`config.mk`:
```
export PLATFORM = ihp-sg13g2
export DESIGN_NAME = imem_ld
export DESIGN_NICKNAME = d
export VERILOG_FILES = /design/src/rtl/imem_ld.sv
export SDC_FILE = /design/constraint.sdc
export NUM_CORES = 1
export LEC_CHECK = 0
export BUFFER_PORTS_ARGS = -buffer_cell sg13g2_buf_2
export CORE_UTILIZATION = 50
export DETAILED_ROUTE_END_ITERATION = 10
export PLACE_DENSITY_LB_ADDON = 0.1
export SLEW_MARGIN = 30
export SYNTH_ARGS = -nofsm -noshare
export SYNTH_HDL_FRONTEND = slang
export SYNTH_SLANG_ARGS = --single-unit
```
`constraint.sdc`:
```
create_clock -name clk -period 1.3 [get_ports clk]
set_input_delay 0.065 -clock clk [delete_from_list [all_inputs] [get_ports clk]]
set_output_delay 0.065 -clock clk [all_outputs]
set_load 0.05 [all_outputs]
```
`src/rtl/imem_ld.sv`:
```
`default_nettype none
// ============================================================================
// Module   : imem_ld
// Purpose  : Loadable instruction memory. A program is streamed in word by
//            word (LOAD), after which single-cycle-latency fetches are served
//            at up to one per cycle (RUN). Fetches beyond DEPTH return FILL
//            and flag fetch_err. Memory contents survive reset.
// Revision : 1.0 - initial release
// ----------------------------------------------------------------------------
// Ports
//   clk          in   clock, rising edge
//   clear        in   asynchronous active-low reset
//   fetch_valid  in   fetch request present
//   address      in   fetch address [ADDR_W]
//   fetch_ready  out  fetch can be accepted (RUN)
//   instruction  out  registered fetch result [DATA_W]
//   instr_valid  out  one-cycle pulse per accepted fetch
//   fetch_err    out  result came from an out-of-range address
//   load_start   in   begin program load at word 0
//   load_valid   in   load_data holds a word
//   load_data    in   program word [DATA_W]
//   load_last    in   final word of the program
//   load_ready   out  load word can be accepted (LOAD)
//   load_ovf     out  sticky: word arrived beyond DEPTH-1
//   load_count   out  words written in current/last load [ADDR_W+1]
// ============================================================================
module imem_ld #(
  parameter int unsigned       DATA_W = 8,
  parameter int unsigned       ADDR_W = 8,
  parameter int unsigned       DEPTH  = 32,
  parameter logic [DATA_W-1:0] FILL   = '0
) (
  input  logic              clk,
  input  logic              clear,
  input  logic              fetch_valid,
  input  logic [ADDR_W-1:0] address,
  output logic              fetch_ready,
  output logic [DATA_W-1:0] instruction,
  output logic              instr_valid,
  output logic              fetch_err,
  input  logic              load_start,
  input  logic              load_valid,
  input  logic [DATA_W-1:0] load_data,
  input  logic              load_last,
  output logic              load_ready,
  output logic              load_ovf,
  output logic [ADDR_W:0]   load_count
);

  // Storage index width; DEPTH <= 2^ADDR_W guarantees c_IDX_W <= ADDR_W.
  localparam int unsigned     c_IDX_W = (DEPTH > 1) ? $clog2(DEPTH) : 1;
  localparam logic [ADDR_W:0] c_DEPTH = (ADDR_W + 1)'(DEPTH);
  localparam logic [ADDR_W:0] c_ONE   = (ADDR_W + 1)'(1);

  typedef enum logic [1:0] {
    IDLE = 2'd0,
    LOAD = 2'd1,
    RUN  = 2'd2
  } state_e;

  state_e              state_q, state_d;
  logic [ADDR_W:0]     count_q, count_d;
  logic                ovf_q, ovf_d;
  logic [DATA_W-1:0]   instr_q, instr_d;
  logic                valid_q, valid_d;
  logic                err_q, err_d;

  logic [DATA_W-1:0]   mem_q [DEPTH];

  logic                w_room;
  logic                w_wr_en;
  logic                w_fetch_acc;
  logic                w_addr_oor;
  logic [c_IDX_W-1:0]  w_wr_idx;
  logic [c_IDX_W-1:0]  w_rd_idx;

  assign w_room     = (count_q < c_DEPTH);
  assign w_addr_oor = ({1'b0, address} >= c_DEPTH);
  assign w_wr_idx   = count_q[c_IDX_W-1:0];
  assign w_rd_idx   = address[c_IDX_W-1:0];

  // --------------------------------------------------------------------------
  // Next-state / control
  // --------------------------------------------------------------------------
  always_comb begin
    state_d     = state_q;
    count_d     = count_q;
    ovf_d       = ovf_q;
    w_wr_en     = 1'b0;
    w_fetch_acc = 1'b0;

    unique case (state_q)
      IDLE: begin
        if (load_start) begin
          state_d = LOAD;
          count_d = '0;
          ovf_d   = 1'b0;
        end
      end

      LOAD: begin
        // load_start is deliberately not looked at here.
        if (load_valid) begin
          if (w_room) begin
            w_wr_en = 1'b1;
            count_d = count_q + c_ONE;
          end else begin
            // Memory full: drop the word but keep consuming until load_last.
            ovf_d = 1'b1;
          end
          if (load_last) begin
            state_d = RUN;
          end
        end
      end

      RUN: begin
        // A reload request wins; a fetch presented in the same cycle is lost.
        if (load_start) begin
          state_d = LOAD;
          count_d = '0;
          ovf_d   = 1'b0;
        end else begin
          w_fetch_acc = fetch_valid;
        end
      end

      default: begin
        state_d = IDLE;
      end
    endcase
  end

  // --------------------------------------------------------------------------
  // Fetch result path: instruction/fetch_err hold between results,
  // instr_valid pulses for exactly one cycle per accepted fetch.
  // --------------------------------------------------------------------------
  always_comb begin
    instr_d = instr_q;
    err_d   = err_q;
    valid_d = w_fetch_acc;
    if (w_fetch_acc) begin
      if (w_addr_oor) begin
        instr_d = FILL;
        err_d   = 1'b1;
      end else begin
        // Words at or beyond load_count are legal and may be stale.
        instr_d = mem_q[w_rd_idx];
        err_d   = 1'b0;
      end
    end
  end

  // --------------------------------------------------------------------------
  // State registers
  // --------------------------------------------------------------------------
  always_ff @(posedge clk or negedge clear) begin
    if (!clear) begin
      state_q <= IDLE;
      count_q <= '0;
      ovf_q   <= 1'b0;
      instr_q <= '0;
      valid_q <= 1'b0;
      err_q   <= 1'b0;
    end else begin
      state_q <= state_d;
      count_q <= count_d;
      ovf_q   <= ovf_d;
      instr_q <= instr_d;
      valid_q <= valid_d;
      err_q   <= err_d;
    end
  end

  // --------------------------------------------------------------------------
  // Program storage. Not reset, so a load interrupted by clear leaves the
  // words already written in place.
  // --------------------------------------------------------------------------
  always_ff @(posedge clk) begin
    if (w_wr_en) begin
      mem_q[w_wr_idx] <= load_data;
    end
  end

  // --------------------------------------------------------------------------
  // Outputs
  // --------------------------------------------------------------------------
  assign fetch_ready = (state_q == RUN);
  assign load_ready  = (state_q == LOAD);
  assign instruction = instr_q;
  assign instr_valid = valid_q;
  assign fetch_err   = err_q;
  assign load_ovf    = ovf_q;
  assign load_count  = count_q;

endmodule

`default_nettype wire

```
==> out/results.tsv, run 1 <==
metric	value	unit
outcome	finished, final reports clean	
post-synth design cell area	0.0236	mm²
Die Y	252	µm
max-fanout violation count	0	
Sw Ratio	0.178	
total negative slack	0	ns
final period utilization	0.971	
final instance area	0.0291	mm²
Metal3 WL	19800	µm
cell taking the most area after synthesis	dfrbpq_1	
first-pass GRT wire length	65600	µm
worst skew pair latency	0.31	ns
peak supply drop	12.5	mV
Starting DRT DRC Count	302	
pin count of the biggest net entering global routing	9	
combinational share of power	0.116	
core area	0.0467	mm²
post-synth cell types	36	
CP Capture Type	flop	
Pint	19.6	mW
Final min period	1.26	ns
crit-path max FO	7	
CP Launch Type	flop	
Setup CP Type	reg -> reg	
Initial Util	0.505	
Final GP Congestion	0.479	
Hold Fails Final Rpt	0	
P_leak	1310	nW
worst path required time	1.49	ns
vias per cell	5.95	
cell row count	57	
antenna fix cells	0	
Max-Slew Margin vs Limit	0.897	
Worst Tran Pin Value	0.259	ns
top cell type's share of synthesized area	0.577	
Final WS setup	0.0383	ns
die area	0.0637	mm²
max cap viols	0	
Routed Metal4 length	432	µm
1st-pass router iterations	4	
Arrival @ worst endpoint	1.45	ns
vias in the first global route	8596	
share of post-route cells with drive strength above 1	0.147	
fin. max-slew vios	0	
power per standard cell area	819	mW/mm²
CTS H-Tree Depth	3	
Post-synth top flop	dfrbpq_1	
number of clock sinks	278	
Reg clk slew, reported paths	0.03	ns
global-route usage over all layers	0.0905	
most frequent cell after synthesis	dfrbpq_1	
sequential area share after synthesis	0.577	
Area growth, synth to finish	23.3	%
Clock Skew	0.00789	ns
routed via count	7822	
final wirelength	44200	µm
Psw	4.25	mW
overall die width	252	µm
gr ovfl total	0	
Commonest cells post-synth	dfrbpq_1, mux2_1, mux4_1	
dpl hpwl	32800	µm
top cells by area, synth	dfrbpq_1, mux2_1, mux4_1	
Yosys reg bits	278	
Residual DRC	0	
DRT Metal2 WL	23900	µm
final core utilization	0.623	
hold crit path type	in -> reg	
Syn Area/Cell	26.1	µm²
initial antenna violation count	0	
DP Worst Slack	-0.0305	ns
Avg WL per Cell	33.6	µm
Reg power frac	0.569	
CTS tree	done	
RSZ-0062 raised after global routing	true	
Post-Synthesis Cells	906	
clock root buffer master	buf_8	
fmax	793	MHz
Port-buffer cells	43	
Final setup viols	0	
placed inst area	0.0268	mm²
nets	1332	
total CTS buffers	44	
Clock power frac	0.315	
Ports	44	
n_taps	0	
Longest Clk Path Bufs	3	
Routed Antenna Nets	0	
Yosys Warn Count	1	
==> worst paths after layout <==
check	start	end	slack, ns	cells past startpoint
setup / recovery	state_q[1]$_DFFE_PN0P_	instruction[1]$_DFFE_PN0P_	0.04	7
hold / removal	load_data[6]	mem_q[22][6]$_DFFE_PP_	0.03	2
setup reg to reg	state_q[1]$_DFFE_PN0P_	instruction[1]$_DFFE_PN0P_	0.04	7
hold reg to reg	load_count[7]$_DFFE_PN0P_	load_count[7]$_DFFE_PN0P_	0.30	1
max in group asynchronous	clear	load_count[3]$_DFFE_PN0P_	1.00	2
min in group asynchronous	clear	load_ovf$_DFFE_PN0P_	0.05	1
==> timing repair <==
action	4_1_cts	5_1_grt
pin swaps	3	6
setup buffers	3	7
hold endpoints to repair	3	0
endpoints found under the setup margin	19	208
hold buffers	5	0
gates resized for setup	1	22
==> power groups by stage <==
stage	registers, mW	clock network (mW)	logic, mW
final	13.6	7.50	2.76
after global routing	13.7	7.86	2.97
after CTS	13.6	7.56	2.66
after detailed placement	13.7	0	2.63
after global placement	13.7	0	2.61
after floorplan	13.6	0	1.82
==> registers in the layout, indices dropped and copies added, names as in the netlist <==
name and flops:
state_q 2, load_count 9, instruction 8, instr_valid 1, fetch_err 1, mem_q 256
load_ovf 1
==> critical path, cell delays in order, from the launching register on <==
cell,delay (ns)
dfrbpq_1,0.17
buf_1,0.10
nand2b_1,0.09
nand2b_1,0.10
buf_4,0.10
or4_1,0.26
a221oi_1,0.16
a21o_1,0.15
==> placed cells by master, fill, tap and decap left out, types with 2 or more instances in the layout <==
cell           netlist  layout
nor4_2               1       3
buf_2               27      60
nand4_1              5       5
nor4_1               4       2
nand3_1              8       8
nor2_1              22      20
nor3_2               1       3
inv_2                0       2
buf_8                1      50
buf_16               0      41
dfrbpq_2             0       4
xnor2_1              2       2
tiehi                1     256
dfrbpq_1           278     274
nand2b_1            14      14
nand3b_1             2       2
nor2b_1             13      12
nand2_1             28      24
buf_1               55      78
and2_1              19      18
dlygate4sd3_1        0       5
o21ai_1             18      18
buf_4               17      18
a22oi_1              8       8
a21oi_1             14      14
mux2_1             256     256
or4_1                2       2
inv_1               11      10
nor2_2               1       3
nor3_1               7       5
a221oi_1            10      10
mux4_1              66      66
a21o_1               7       7
or2_1                2       2
nand2_2              1       5
==> cells by family after synthesis <==
group,synth area share
compound gates,0.0259
xor+xnor,0.00184
buf+inv,0.0417
flops,0.577
mux,0.303
other cells,0.000307
simple gates,0.0503
==> metal layers <==
metal / GRT usage / vias to the layer above / share of wire
Metal1: - / 4131 / -
Metal2: 0.221 / 3631 / 0.54
Metal3: 0.148 / 60 / 0.45
Metal4: 0 / 0 / 0.0098
Metal5: 0 / - / 0
==> per-stage QoR <==
stage / instances / hold WS (ns) / power [mW]
after floorplan: 1161 / 0.146 / 15.5
after global placement: 1249 / 0.238 / 16.3
after detailed placement: 1249 / 0.241 / 16.3
after CTS: 1307 / 0.0122 / 23.8
after global routing: 1314 / 0.00745 / 24.5
final: 1314 / 0.0308 / 23.8
==> final cells by class <==
class                           instances  area, µm²
Clock buffer                           49       2030
Clock inverter                          1       7.26
Fill cell                            2193      17600
Inverter                               12       72.6
Multi-Input combinational cell        515       9070
Sequential cell                       278      13600
Tie cell                              256       1860
Timing Repair Buffer                  203       2470
No activity file was read; power rests on OpenSTA's default activity.
==> run 2: changes to the inputs <==
Settings changed: CELL_PAD_IN_SITES_DETAIL_PLACEMENT from default to 0, CELL_PAD_IN_SITES_GLOBAL_PLACEMENT from default to 2, CORE_UTILIZATION 50 to 42.
==> out/results.tsv, run 2 (synthesis results as in run 1) <==
metric	value	unit	change
outcome	finished, final reports clean		
worst hold slack	0.0327	ns	+0.00194 ns
RSZ-0062 raised after global routing	true		
nets	1346		+1.1%
register area	0.0136	mm²	unchanged
pin count of the biggest net entering global routing	9		unchanged
initial antenna violation count	0		unchanged
hold-critical path endpoint	mem_q[21][7]$_DFFE_PP_		
vias per cell	5.84		-2.0%
total CTS buffers	44		unchanged
die area	0.0740	mm²	+16%
Longest Clk Path Bufs	3		unchanged
Initial Util	0.426		-0.0794
final cell count without fillers	1328		+1.1%
hold crit path type	in -> reg		
Max-Slew Margin vs Limit	0.888		-0.00873
Reg clk slew, reported paths	0.03	ns	about the same
crit-path max FO	6		-1
hold path depth	2		unchanged
layout filler cell count	2905		+32%
CTS tree	done		
overall die width	272	µm	+7.8%
global-route usage over all layers	0.0815		-0.00898
Ports	44		unchanged
final instance area	0.0294	mm²	+1.1%
1st-pass router iterations	4		unchanged
Hold Crit Start	load_data[7]		
CP Capture Type	flop		
r2r endpoint	instruction[1]$_DFFE_PN0P_		
Port-buffer cells	43		unchanged
fmax	773	MHz	-2.5%
number of clock sinks	278		unchanged
gr ovfl total	0		unchanged
Largest Register	mem_q		
max cap viols	0		unchanged
power per standard cell area	814	mW/mm²	-0.53%
placed inst area	0.0269	mm²	+0.58%
cell row count	62		+8.8%
R2R depth	6		-1
critical register-to-register path startpoint	state_q[1]$_DFFE_PN0P_		
commonest non-fill, non-tap cell in the layout	dfrbpq_1		
Final setup viols	0		unchanged
core area	0.0555	mm²	+19%
CP Launch Type	flop		
n_taps	0		unchanged
final wirelength	46000	µm	+4.1%
clock root buffer master	buf_8		
Tot Pwr	24.0	mW	+0.53%
routed via count	7749		-0.93%
max FFs per register	256		unchanged
Routed Antenna Nets	0		unchanged
Final min period	1.29	ns	+0.0326 ns
CTS H-Tree Depth	3		unchanged
Final GP Congestion	0.459		-4.3%
vias in the first global route	8518		-0.91%
reg2reg setup slack	0.006	ns	-0.03 ns
Die Y	272	µm	+7.8%
fin. max-slew vios	0		unchanged
most frequent cells in the layout	dfrbpq_1, mux2_1, tiehi, buf_1, buf_2		
worst path required time	1.49	ns	about the same
Final WS setup	0.00567	ns	-0.0326 ns
Residual DRC	0		unchanged
slowest stage cell, crit path	or4_2		
Worst Tran Pin Value	0.281	ns	+0.0219 ns
first-pass GRT wire length	66800	µm	+1.9%
share of post-route cells with drive strength above 1	0.164		+0.0173
Cell Chain, Critical Path	buf_2 > nand2b_1 > nand2b_2 > or4_2 > a221oi_1 > a21o_1		
final period utilization	0.996		+0.0251
placed cells	1253		+0.32%
Avg WL per Cell	34.6	µm	+3.0%
dpl hpwl	33500	µm	+2.3%
Area growth, synth to finish	24.6	%	
peak supply drop	6.33	mV	-49%
CP peak stage delay	0.32	ns	+0.06 ns
area of the multi-input gates	0.00913	mm²	+0.66%
P_leak	1840	nW	+40%
DP Worst Slack	-0.0955	ns	-0.0649 ns
Starting DRT DRC Count	306		+1.3%
Arrival @ worst endpoint	1.48	ns	+0.03 ns
worst skew pair latency	0.31	ns	about the same
max-fanout violation count	0		unchanged
Clock Skew	0.00775	ns	-0.000146 ns
antenna fix cells	0		unchanged
Hold Fails Final Rpt	0		unchanged
Setup CP Type	reg -> reg		
[run 2: cell count changes in the layout (fill, tap and decap cells not counted), moves of 4 or more]
cell / before / now
buf_4: 18 / 10
buf_1: 78 / 82
buf_8: 50 / 60
nand2_1: 24 / 20
buf_2: 60 / 68
nor2_1: 20 / 16
nand2_2: 5 / 9
nor2_2: 3 / 7
[run 2: worst max path at each step]
stage / start / endpoint / slack, ns / cells past startpoint
global placement: state_q[1]$_DFFE_PN0P_ / instruction[5]$_DFFE_PN0P_ / -0.12 / 8
finish: state_q[1]$_DFFE_PN0P_ / instruction[1]$_DFFE_PN0P_ / 0.006 / 6
CTS: load_count[5]$_DFFE_PN0P_ / mem_q[25][7]$_DFFE_PP_ / 0.003 / 7
detailed placement: state_q[0]$_DFFE_PN0P_ / instruction[5]$_DFFE_PN0P_ / -0.1 / 8
global route: state_q[1]$_DFFE_PN0P_ / instruction[1]$_DFFE_PN0P_ / -0.08 / 6
floorplan: load_count[2]$_DFFE_PN0P_ / mem_q[24][0]$_DFFE_PP_ / 0.009 / 7
[run 2: worst max-delay path: cells and delay by family (launching register included)]
family                 cells  cell delay [ns]
AOI/OAI and AO/OA          2             0.39
buffers and inverters      1             0.08
DFF                        1             0.17
and+or+nand+nor            3             0.52
[run 2: final cells by class]
| class | instances | share of cell area |
|---|---|---|
| Sequential cell | 278 | 0.463 |
| Clock inverter | 1 | 0.000247 |
| Timing Repair Buffer | 217 | 0.0923 |
| Inverter | 12 | 0.00247 |
| Tie cell | 256 | 0.0631 |
| Multi-Input combinational cell | 515 | 0.310 |
| Clock buffer | 49 | 0.0689 |
[run 2: metal layers]
layer   global-route usage  vias to the layer above  routed length [µm]
Metal4             0.00389                        2                1100
Metal1                   -                     4156                   -
Metal5                   0                        -                   0
Metal3               0.146                       78               22300
Metal2               0.179                     3513               22600
[run 2: what timing repair did]
action	CTS	global route
setup endpoints to repair	107	240
hold buffers	4	0
hold endpoints to repair	6	0
pin swaps	2	14
resized for setup	11	34
setup buffers	8	13
[run 2: power by group]
part / total, mW / internal, mW / switching, mW
combinational: 2.87 / 1.54 / 1.33
sequential: 13.6 / 13.2 / 0.385
clock: 7.55 / 4.96 / 2.58
[run 2: metrics by stage]
step,TNS [ns],util
after global routing,-0.831,0.531
after global placement,-1.45,0.486
after detailed placement,-1.75,0.486
final,0,0.531
after CTS,0,0.526
after floorplan,0,-
==> run 3: changes to the inputs <==
Settings changed: CORE_UTILIZATION 42 to 50, REMOVE_ABC_BUFFERS from default to 1.
Clock period 1.3 ns to 1.7 ns, I/O delays scaled along.
==> out/results.tsv, run 3 (synthesis results as in run 1) <==
metric	value	unit	change
Cell Chain, Critical Path	nand2b_2 > nor4_1 > nand2_1 > buf_1 > mux2_1		
initial antenna violation count	0		unchanged
Final min period	1.54	ns	+0.241 ns
vias per cell	6.01		+3.0%
Starting DRT DRC Count	274		-10%
Largest Register	mem_q		
Setup CP Type	reg -> reg		
P_leak	1360	nW	-26%
Arrival @ worst endpoint	1.72	ns	+0.24 ns
outcome	finished, final reports clean		
Clock Skew	0.00431	ns	-0.00343 ns
Avg WL per Cell	34.4	µm	-0.77%
final period utilization	0.903		-0.0926
peak supply drop	8.03	mV	+27%
most frequent cells in the layout	dfrbpq_1, mux2_1, tiehi, buf_1, buf_2		
Longest Clk Path Bufs	3		unchanged
Metal3 WL	20500	µm	-8.1%
first-pass GRT wire length	65600	µm	-1.8%
Hold Fails Final Rpt	0		unchanged
Worst Tran Pin Value	0.435	ns	+0.154 ns
Initial Util	0.505		+0.0794
nets	1289		-4.2%
slowest stage cell, crit path	nor4_1		
CP Capture Type	flop		
max FFs per register	256		unchanged
antenna fix cells	0		unchanged
pin count of the biggest net entering global routing	9		unchanged
worst path required time	1.88	ns	+0.39 ns
Final GP Congestion	0.476		+3.9%
worst skew pair latency	0.30	ns	about the same
die area	0.0637	mm²	-14%
max-fanout violation count	0		unchanged
CTS tree	done		
Port-buffer cells	43		unchanged
CP Launch Type	flop		
overall die width	252	µm	-7.3%
Routed Antenna Nets	0		unchanged
Final setup viols	0		unchanged
reg2reg setup slack	0.16	ns	+0.16 ns
Reg clk slew, reported paths	0.03	ns	about the same
clock root buffer master	buf_8		
vias in the first global route	8386		-1.5%
dpl hpwl	32900	µm	-1.9%
fin. max-slew vios	0		unchanged
1st-pass router iterations	4		unchanged
commonest non-fill, non-tap cell in the layout	dfrbpq_1		
cell row count	57		-8.1%
hold crit path type	in -> reg		
Max-Slew Margin vs Limit	0.827		-0.0614
routed via count	7638		-1.4%
max cap viols	0		unchanged
DRT Metal2 WL	22700	µm	+0.39%
power per standard cell area	644	mW/mm²	-21%
final core utilization	0.598		+0.0674
CP peak stage delay	0.41	ns	+0.09 ns
gr ovfl total	0		unchanged
Routed Metal4 length	494	µm	-55%
Residual DRC	0		unchanged
core area	0.0467	mm²	-16%
total negative slack	0	ns	unchanged
n_taps	0		unchanged
Ports	44		unchanged
final wirelength	43700	µm	-5.0%
RSZ-0062 raised after global routing	false		
crit-path max FO	8		+2
PostCTS Resize Cnt	0		-11
total CTS buffers	44		unchanged
number of clock sinks	278		unchanged
worst hold slack	0.0386	ns	+0.00584 ns
Area growth, synth to finish	18.4	%	
global-route usage over all layers	0.0909		+0.00933
CTS H-Tree Depth	3		unchanged
Die Y	252	µm	-7.3%
share of post-route cells with drive strength above 1	0.108		-0.0564
fmax	651	MHz	-16%
run 3: power breakdown:
| part | internal [mW] | switching [mW] |
|---|---|---|
| Clock | 3.80 | 1.96 |
| Combinational | 0.959 | 0.893 |
| Sequential | 10.1 | 0.326 |
| Total | 14.8 | 3.17 |
run 3: metal layers:
metal   vias up  GRT usage  part of all wire
Metal1     4046          -                 -
Metal2     3513      0.213              0.52
Metal3       77      0.156              0.47
Metal4        2          0             0.011
Metal5        -          0           0.00016
run 3: repair_timing:
action / CTS / global route
setup buffers: 0 / 0
hold buffers: 1 / 0
endpoints found under the hold margin: 1 / 0
run 3: path summary, 6_finish.rpt:
path | start | endpoint | cells after the start
max | state_q[0]$_DFFE_PN0P_ | mem_q[14][3]$_DFFE_PP_ | 5
min | address[7] | fetch_err$_DFFE_PN0P_ | 3
max reg2reg | state_q[0]$_DFFE_PN0P_ | mem_q[14][3]$_DFFE_PP_ | 5
min reg2reg | mem_q[5][6]$_DFFE_PP_ | mem_q[5][6]$_DFFE_PP_ | 1
max in group asynchronous | clear | load_count[1]$_DFFE_PN0P_ | 2
min in group asynchronous | clear | instruction[2]$_DFFE_PN0P_ | 1
run 3: through the flow:
step	cell area, µm²	cells	worst slack (ns)	power, mW
global route	28000	1271	0.0482	18.5
CTS	28000	1271	0.168	18.1
finish	28000	1271	0.165	18.0
floorplan	24600	1061	0.106	11.6
detailed placement	25900	1220	0.180	12.3
global placement	25900	1220	0.234	12.3
run 3: worst max-delay path, delay by kind of cell, from the launching register on:
family,cells,cell delay [ns]
muxes,1,0.19
buffers and inverters,1,0.23
and+or+nand+nor,3,0.74
DFF,1,0.26
run 3: area by class of cell:
type                            count  area (µm²)
Clock buffer                       49        2030
Fill cell                        2265       18800
Timing Repair Buffer              160        1380
Sequential cell                   278       13600
Clock inverter                      1        7.26
Inverter                           12        70.8
Multi-Input combinational cell    515        9000
Tie cell                          256        1860
